<file path="src/rtl/move_collector.sv">
// move_collector: round-robin drain of per-square move FIFOs into one valid/ready move stream; MOVE_COLLECTOR_COUNT_EN adds a saturating move_count
module move_collector #(
  parameter int NSRC = 8,
  parameter int MVW = 19,
  parameter int SLOTS = 8
) (
  input  logic                      clk,
  input  logic                      reset_n,
  input  logic                      start,
  input  logic [NSRC*SLOTS*MVW-1:0] src_data,
  input  logic [NSRC-1:0]           src_empty,
  input  logic [NSRC-1:0]           src_done,
  output logic [NSRC-1:0]           src_rden,
  output logic                      mv_valid,
  output logic [MVW-1:0]            mv_data,
  input  logic                      mv_ready,
  output logic                      busy,
  output logic                      finished,
  output logic [7:0]                move_count
);
  localparam int WW = SLOTS * MVW;
  localparam int PW = NSRC > 1 ? $clog2(NSRC) : 1;
  localparam int KW = SLOTS > 1 ? $clog2(SLOTS) : 1;
  typedef enum logic [2:0] {IDLE, SCAN, READ, CAPTURE, EMIT, FIN} state_t;
  state_t state, state_nx;
  logic [PW-1:0] p, p_inc;
  logic [KW-1:0] k;
  logic [WW-1:0] buffer;
  logic [WW-1:0] words [NSRC];
  logic [MVW-1:0] slots [SLOTS];
  logic [MVW-1:0] slot;
  logic free, last, load, take;
  for (genvar i = 0; i < NSRC; i++) begin : g_src
    assign words[i] = src_data[i*WW +: WW];
  end
  // slot 0 sits in the most significant bits of the word
  for (genvar i = 0; i < SLOTS; i++) begin : g_slot
    assign slots[i] = buffer[(SLOTS-1-i)*MVW +: MVW];
  end
  assign slot = slots[k];
  assign free = !mv_valid || mv_ready;
  assign last = k == KW'(SLOTS - 1);
  assign load = state == EMIT && free;
  assign take = load && !slot[MVW-1];
  assign p_inc = p == PW'(NSRC - 1) ? '0 : p + 1'b1;
  assign busy = state != IDLE;
  assign finished = state == FIN;
  always_comb begin
    state_nx = state;
    src_rden = '0;
    case (state)
      SCAN: state_nx = !src_empty[p] ? READ : (&src_done && &src_empty && !mv_valid) ? FIN : SCAN;
      READ: begin
        state_nx = CAPTURE;
        src_rden[p] = 1'b1;
      end
      CAPTURE: state_nx = EMIT;
      EMIT: state_nx = free && last ? SCAN : EMIT;
      default: state_nx = IDLE;
    endcase
    if (start) state_nx = SCAN;
  end
  always_ff @(posedge clk) begin
    if (!reset_n) begin
      state <= IDLE;
      p <= '0;
      k <= '0;
      buffer <= '0;
      mv_valid <= 1'b0;
      mv_data <= '0;
    end else begin
      state <= state_nx;
      if (start) begin
        p <= '0;
        k <= '0;
        mv_valid <= 1'b0;
      end else begin
        if (state == SCAN && state_nx == SCAN) p <= p_inc;
        if (state == CAPTURE) begin
          buffer <= words[p];
          k <= '0;
        end
        // an invalid slot still consumes an EMIT cycle and frees the output register
        if (load) begin
          mv_valid <= take;
          if (take) mv_data <= slot;
          k <= k + 1'b1;
          if (last) p <= p_inc;
        end else if (mv_ready) begin
          mv_valid <= 1'b0;
        end
      end
    end
  end
`ifdef MOVE_COLLECTOR_COUNT_EN
  logic [7:0] count;
  always_ff @(posedge clk) begin
    if (!reset_n || start) count <= '0;
    else if (take && count != 8'hFF) count <= count + 1'b1;
  end
  assign move_count = count;
`else
  assign move_count = 8'd0;
`endif
endmodule

</file>
<file path="config.mk">
export PLATFORM = ihp-sg13g2
export DESIGN_NAME = move_collector
export DESIGN_NICKNAME = d
export VERILOG_FILES = /design/src/rtl/move_collector.sv
export SDC_FILE = /design/constraint.sdc
export NUM_CORES = 1
export LEC_CHECK = 0
export CORE_AREA = 18 18 415 418
export DETAILED_ROUTE_END_ITERATION = 10
export DIE_AREA = 0 0 433 436
export DONT_BUFFER_PORTS = 1
export PLACE_DENSITY = 0.36
export SLEW_MARGIN = 30
export SYNTH_ARGS = -nofsm -noshare
export SYNTH_HDL_FRONTEND = slang
export SYNTH_SLANG_ARGS = --single-unit
</file>
<file path="constraint.sdc">
create_clock -name clk -period 1.65 [get_ports clk]
set_clock_uncertainty 0.2 [all_clocks]
set_input_delay 0.0825 -clock clk [delete_from_list [all_inputs] [get_ports clk]]
set_output_delay 0.0825 -clock clk [all_outputs]
set_load 0.01 [all_outputs]
</file>
==> impl_metrics.py, run 1 <==
metrics = {
    "finish": {
        "nFillCells": 10220,
        "multi_input_area_mm2": 0.02231,
        "areaGrowthSynthToFinish_pct": 38.02,
        "seqCellArea_mm2": 0.008872,
        "fin_nets": 3504,
        "drive_above_1_share_pct": 20.90,
    },
    "die": {
        "num_tap_cells": 0,
        "die_x_um": 433,
        "dieArea_mm2": 0.1888,
        "io_pins": 1274,
        "fp-row-count": 105,
        "die_y_um": 436,
        "fp.coreArea_mm2": 0.1574,
        "start_util_pct": 20.74,
    },
    "sta": {
        "finalMaxSlewViolations": 0,
        "hold_slack_ns": -0.2975,
        "tightest_slew_ns": 0.3722,
        "period_needed_ns": 2.132,
        "finalSetupViolCount": 142,
        "drv_fanout": 1,
        "fmax_mhz": 469.0,
        "setup_slack_ns": -0.4824,
        "post-route-period-util_pct": 129.2,
        "finalHoldViolations": 171,
        "relSlewSlack_pct": 85.16,
        "rsz0062_at_grt": "true",
    },
    "clock_tree": {
        "clockBufferDepth": 3,
        "cts_sinks": 181,
        "cts_buffers": 49,
        "htreeDepth": 5,
        "cts_tree": "done",
        "clock-root-buffer": "buf_16",
        "clk_latency_ns": 0.32,
        "path_clk_slew_ns": 0.02,
    },
    "place": {
        "preCtsSetupSlack_ns": -1.087,
        "io_buffers": 0,
        "dp_hpwl_um": 119100,
        "gp_congestion": 0.7453,
    },
    "worst_setup_path": {
        "crit_start": "p[0]",
        "required_ns": 1.65,
        "cp.arrival_ns": 2.13,
        "ff2ff_path_depth": 20,
        "path_cells": "buf_16, buf_16, buf_16, buf_16, buf_16, buf_16, buf_16, buf_16, buf_16, buf_16, buf_16, buf_16, buf_16, buf_16, buf_16, mux4_1, nor2b_2, a21oi_2, a21oi_1, and2_1",
        "crit_path_max_incr_delay_ns": 0.22,
        "cp-end-kind": "flip-flop",
        "reg2reg_from": "p[0]",
        "path_class": "reg -> reg",
        "rr_endpoint": "buffer[53]",
        "cp-start-kind": "flip-flop",
        "regToRegSetupSlack_ns": -0.48,
        "crit_slowest_cell": "mux4_1",
        "path_max_fanout": 8,
        "path_common_cell": "buf_16",
    },
    "status": {
        "status": "finished, violations left",
        "violations": "hold timing, fanout limit, setup timing",
    },
    "route": {
        "drc": 0,
        "metal3WireLength_um": 70770,
        "dr_wl_metal4_um": 2510,
        "wl_metal2_um": 66750,
        "via_count": 15880,
        "final_antenna_net_count": 0,
        "dr.pass1.iters": 4,
        "wl_per_cell_um": 62.00,
        "vias_per_cell": 6.971,
        "top_layer": "Metal5",
        "drt_iter0_drc": 856,
        "drt-total-wl_um": 141200,
    },
    "global_route": {
        "grt.total_usage_pct": 9.216,
        "grt_pass1_wl_um": 182500,
        "antenna_found_initial": 5,
        "grt_max_degree": 175,
        "grt_pass1_vias": 16840,
        "overflow": 0,
    },
    "synthesis": {
        "syn_area_per_cell_um2": 20.11,
        "synthCells": 1623,
        "seq_area_frac_synth_pct": 27.17,
        "synth_area_mm2": 0.03263,
        "netlist-cell-type-count": 37,
        "synth_seq_cells": 181,
        "yosys_warnings": 1,
    },
    "hold_path": {
        "worstHoldStart": "reset_n",
        "holdPathEnd": "buffer[104]",
        "hold_class": "in -> reg",
        "worst_hold_path.num_cells": 1,
    },
    "power_and_ir_drop": {
        "power_density_mw_per_mm2": 313.8,
        "leakagePower_uw": 7.444,
        "peakVddDrop_v": 0.004145,
    },
    "job": {
        "maxCapViolCount": 0,
    },
}
==> cell usage in the layout, fill, tap and decap left out, types with 20 or more instances in the layout <==
cell | netlist | layout
tiehi | 1 | 181
mux2_1 | 21 | 20
buf_2 | 44 | 54
a21oi_2 | 0 | 138
buf_16 | 3 | 107
buf_8 | 20 | 67
mux4_1 | 344 | 344
buf_1 | 69 | 148
dfrbpq_1 | 181 | 178
nor2b_2 | 1 | 36
dlygate4sd3_1 | 0 | 238
and2_1 | 176 | 176
buf_4 | 55 | 35
a21oi_1 | 313 | 175
nor2b_1 | 157 | 122
nor2_1 | 169 | 163
==> cells in the mapped netlist (all sizes together) <==
master / count / area [um^2]
mux4: 344 / 13110
nand3: 3 / 27.22
buf: 191 / 2306
and3: 1 / 12.70
or4: 1 / 14.52
nand3b: 1 / 12.70
inv: 4 / 23.59
o21ai: 5 / 45.36
mux2: 39 / 740.3
nor2b: 158 / 1437
nor4: 2 / 32.66
tielo: 1 / 7.258
dlygate4sd1: 1 / 14.52
dfrbpq: 181 / 8867
nand2b: 6 / 54.43
or2: 1 / 9.072
nand4: 3 / 32.66
or3: 1 / 12.70
dlygate4sd2: 1 / 14.52
tiehi: 1 / 7.258
a221oi: 1 / 14.52
nor3: 6 / 76.20
a21oi: 313 / 2840
and2: 176 / 1597
nor2: 170 / 1237
nand2: 11 / 79.83
a22oi: 1 / 10.85
==> registers in the layout (all words and copies together) (netlist names) <==
register	cells
mv_valid	1
mv_data	19
k	3
buffer	152
p	3
state	3
==> critical path: cells and delay by family (launching register included) <==
family | cells | cell delay [ns]
AO/OA/AOI/OAI | 2 | 0.12
buffers and inverters | 15 | 1.07
flip-flops | 1 | 0.20
multiplexers | 1 | 0.22
AND/OR/NAND/NOR | 2 | 0.22
==> metrics by stage <==
step	instances	instance area, um^2	power, uW	utilization [%]	setup TNS [ns]
3_3_place_gp	1905	35580	7416	22.61	-102.95
6_report	2278	45040	14130	28.62	-21.39
3_5_place_dp	1905	35580	7416	22.61	-107.43
4_1_cts	2180	43040	14090	27.35	-29.02
2_1_floorplan	1810	33990	7167	-	0
5_1_grt	2277	45040	14620	28.62	-40.79
==> power by group <==
part | switching (uW) | total (uW) | internal [uW]
registers | 21.5 | 6010 | 5990
logic | 668 | 1960 | 1300
clock network | 1820 | 6160 | 4320
==> how the worst max path moves through the flow <==
stage / endpoint / slack (ns)
3_3_place_gp: buffer[147] / -1.01
5_1_grt: buffer[53] / -0.56
3_5_place_dp: buffer[147] / -1.09
2_1_floorplan: mv_data[12] / 0.16
6_report: buffer[53] / -0.48
4_1_cts: buffer[53] / -0.53
==> cell families (layout without fill, tap and decap cells) <==
logic type | count (synthesis) | in the layout | share of synthesized area [%]
and+or+nand+nor | 540 | 540 | 14.21
muxes | 383 | 383 | 42.43
AOI/OAI and AO/OA | 320 | 320 | 8.918
buffers and inverters | 197 | 664 | 7.228
DFF | 181 | 181 | 27.17
other | 2 | 190 | 0.04448
==> what timing repair did <==
action | CTS | global route
pin swaps | 36 | 23
gates resized for setup | 332 | 119
endpoints found under the setup margin | 172 | 180
hold buffers | 156 | 82
gates cloned | 0 | 0
setup buffers | 62 | 25
hold endpoints to repair | 181 | 171
==> final cells by class <==
cell class	count	share of cell area (%)
clock buffer	49	4.935
antenna	1	0.01209
multi-input combinational	1243	49.54
timing repair buffer	600	22.58
inverter	4	0.05640
tie	189	3.045
sequential	181	19.70
clock inverter	11	0.1329
==> per-layer routing <==
metal | vias to the layer above | GRT usage (%)
Metal3 | 311 | 16.93
Metal4 | 26 | 0.2044
Metal5 | - | 0.3513
Metal1 | 7791 | -
Metal2 | 7751 | 19.54
Power figures use the tool's default switching activity.
==> run 2, diff against run 1 <==
--- a/config.mk
+++ b/config.mk
@@ -5,11 +5,11 @@
 export SDC_FILE = /design/constraint.sdc
 export NUM_CORES = 1
 export LEC_CHECK = 0
+export BUFFER_PORTS_ARGS = -buffer_cell sg13g2_buf_2
 export CORE_AREA = 18 18 415 418
 export DETAILED_ROUTE_END_ITERATION = 10
 export DIE_AREA = 0 0 433 436
-export DONT_BUFFER_PORTS = 1
-export PLACE_DENSITY = 0.36
+export PLACE_DENSITY = 0.46
 export SLEW_MARGIN = 30
 export SYNTH_ARGS = -nofsm -noshare
 export SYNTH_HDL_FRONTEND = slang
==> run 2 against run 1 <==
Largest cell class unchanged. Total power grew 5.9%. Clock-buffer cell count unchanged. Sequential power hardly changed. Via count up 27%. Critical path type unchanged. Register-to-register slack better by 0.52 ns. Clock power fell by 1%. First-iteration DRC count increased by 23%. Die area unchanged. The run ends with fanout limit unresolved.
==> impl_metrics.py, run 2 (same netlist as run 1, synthesis figures left out) <==
metrics = {
    "status": {
        "status": "finished, violations left",
        "violations": "fanout limit",
    },
    "power_and_ir_drop": {
        "power_density_mw_per_mm2": 279.1,
        "leakagePower_uw": 6.906,
        "peakVddDrop_v": 0.007715,
    },
    "sta": {
        "finalHoldViolations": 0,
        "finalSetupViolCount": 0,
        "fmax_mhz": 620.7,
        "finalMaxSlewViolations": 0,
        "rsz0062_at_grt": "true",
        "tightest_slew_ns": 0.2602,
        "relSlewSlack_pct": 89.62,
        "period_needed_ns": 1.611,
        "setup-tns-final_ns": 0,
        "post-route-period-util_pct": 97.64,
        "drv_fanout": 1,
    },
    "finish": {
        "seqCellArea_mm2": 0.008876,
        "multi_input_area_mm2": 0.02154,
        "reg_top3": "buffer x152, mv_data x19",
        "nFillCells": 10250,
        "top_register": "buffer",
        "drive_above_1_share_pct": 45.30,
        "final_cell_mix": "buf_2, mux4_1, a21oi_1",
        "fin_nets": 4746,
        "areaGrowthSynthToFinish_pct": 64.34,
        "final_common_cell": "buf_2",
        "finish.utilization_pct": 34.08,
        "largest_reg_flops": 152,
        "n_antenna_cell": 0,
    },
    "worst_setup_path": {
        "path_cells": "buf_8, buf_16, buf_2, buf_1, mux4_1, a21oi_1, a21oi_1, and2_1",
        "crit_family": "buffers and inverters",
        "required_ns": 1.65,
        "path_class": "reg -> reg",
        "cp-end-kind": "flip-flop",
        "cp_num_buf_inv": 4,
        "cp-start-kind": "flip-flop",
        "cp.arrival_ns": 1.61,
        "crit_path_max_incr_delay_ns": 0.26,
        "crit_slowest_cell": "mux4_1",
        "path_common_cell": "a21oi_1",
        "path_max_fanout": 8,
    },
    "clock_tree": {
        "cts_tree": "done",
        "clk_latency_ns": 0.32,
        "clock-root-buffer": "buf_16",
        "cts_buffers": 49,
        "path_clk_slew_ns": 0.02,
        "clockBufferDepth": 3,
        "htreeDepth": 5,
        "cts_sinks": 181,
    },
    "route": {
        "wl_per_cell_um": 47.43,
        "drt-total-wl_um": 166900,
        "final_antenna_net_count": 0,
        "drc": 0,
        "dr.pass1.iters": 4,
        "vias_per_cell": 5.722,
        "via_count": 20140,
        "drt_iter0_drc": 1050,
    },
    "die": {
        "dieArea_mm2": 0.1888,
        "start_util_pct": 20.74,
        "fp-row-count": 105,
        "num_tap_cells": 0,
        "die_x_um": 433,
        "fp.coreArea_mm2": 0.1574,
        "io_pins": 1274,
        "die_y_um": 436,
    },
    "hold_path": {
        "hold_class": "in -> reg",
    },
    "job": {
        "maxCapViolCount": 0,
    },
    "global_route": {
        "grt.total_usage_pct": 10.77,
        "antenna_found_initial": 6,
        "grt_pass1_wl_um": 213200,
        "grt_max_degree": 17,
        "overflow": 0,
        "grt_pass1_vias": 21700,
    },
    "place": {
        "io_buffers": 1265,
        "dp_hpwl_um": 146600,
        "gp_congestion": 0.6570,
    },
}
## run 2: cell types whose count changed in the layout (fill, tap and decap cells not counted), sizes merged
cell	change
antennanp	-1
buf	+1290
dlygate4sd3	-48
## run 2: power breakdown
part           total [uW]  switching [uW]  internal [uW]
logic                2860            1010           1850
clock network        6090            1770           4320
registers            6010            22.0           5990
## run 2: area by class of cell
class                   instances  area share, %
clock buffers                  49          4.144
clock inverters                11         0.1116
inverters                       4        0.04736
multi-input cells            1243          40.16
flip-flops and latches        181          16.55
tie cells                     189          2.558
repair buffers               1842          36.43
## run 2: worst min-delay path, stage by stage
cell and delay (ns):
buf_2 0.06, mux4_1 0.17, a21oi_1 0.09, a21oi_1 0.06, and2_1 0.07
## run 2: stage by stage
step | worst slack [ns] | power, uW | cells | area, um^2 | hold slack, ns
4_1_cts | 0.007762 | 14830 | 3384 | 51010 | 0.00003592
3_3_place_gp | -0.1765 | 8548 | 3248 | 47430 | 0.08043
5_1_grt | -0.03296 | 15480 | 3519 | 53630 | -0.001951
2_1_floorplan | 0.1591 | 7167 | 1810 | 33990 | 0.04491
6_report | 0.03901 | 14970 | 3519 | 53630 | 0.05021
3_5_place_dp | -0.1785 | 8554 | 3253 | 47470 | 0.07914
## run 2: path summary, 6_finish.rpt
| check | startpoint | to | slack, ns | cells past startpoint |
|---|---|---|---|---|
| worst max-delay path | p[0] | buffer[137] | 0.04 | 8 |
| worst max register to register | p[0] | buffer[137] | 0.04 | 8 |
| worst min-delay path | src_data[676] | buffer[68] | 0.05 | 5 |
| worst min register to register | mv_data[18] | mv_data[18] | 0.09 | 2 |
## run 2: layer usage
metal	wire (um)	GRT usage (%)
Metal2	81960	23.37
Metal3	82420	19.94
Metal4	2344	0.02444
Metal5	191	0
## run 2: repair_timing
action                                 in CTS  in global routing
pin swaps                                   2                 11
setup buffers                               5                 11
hold buffers                               66                125
endpoints found under the hold margin      43                 28
resized for setup                          24                 70
setup endpoints to repair                  56                 79
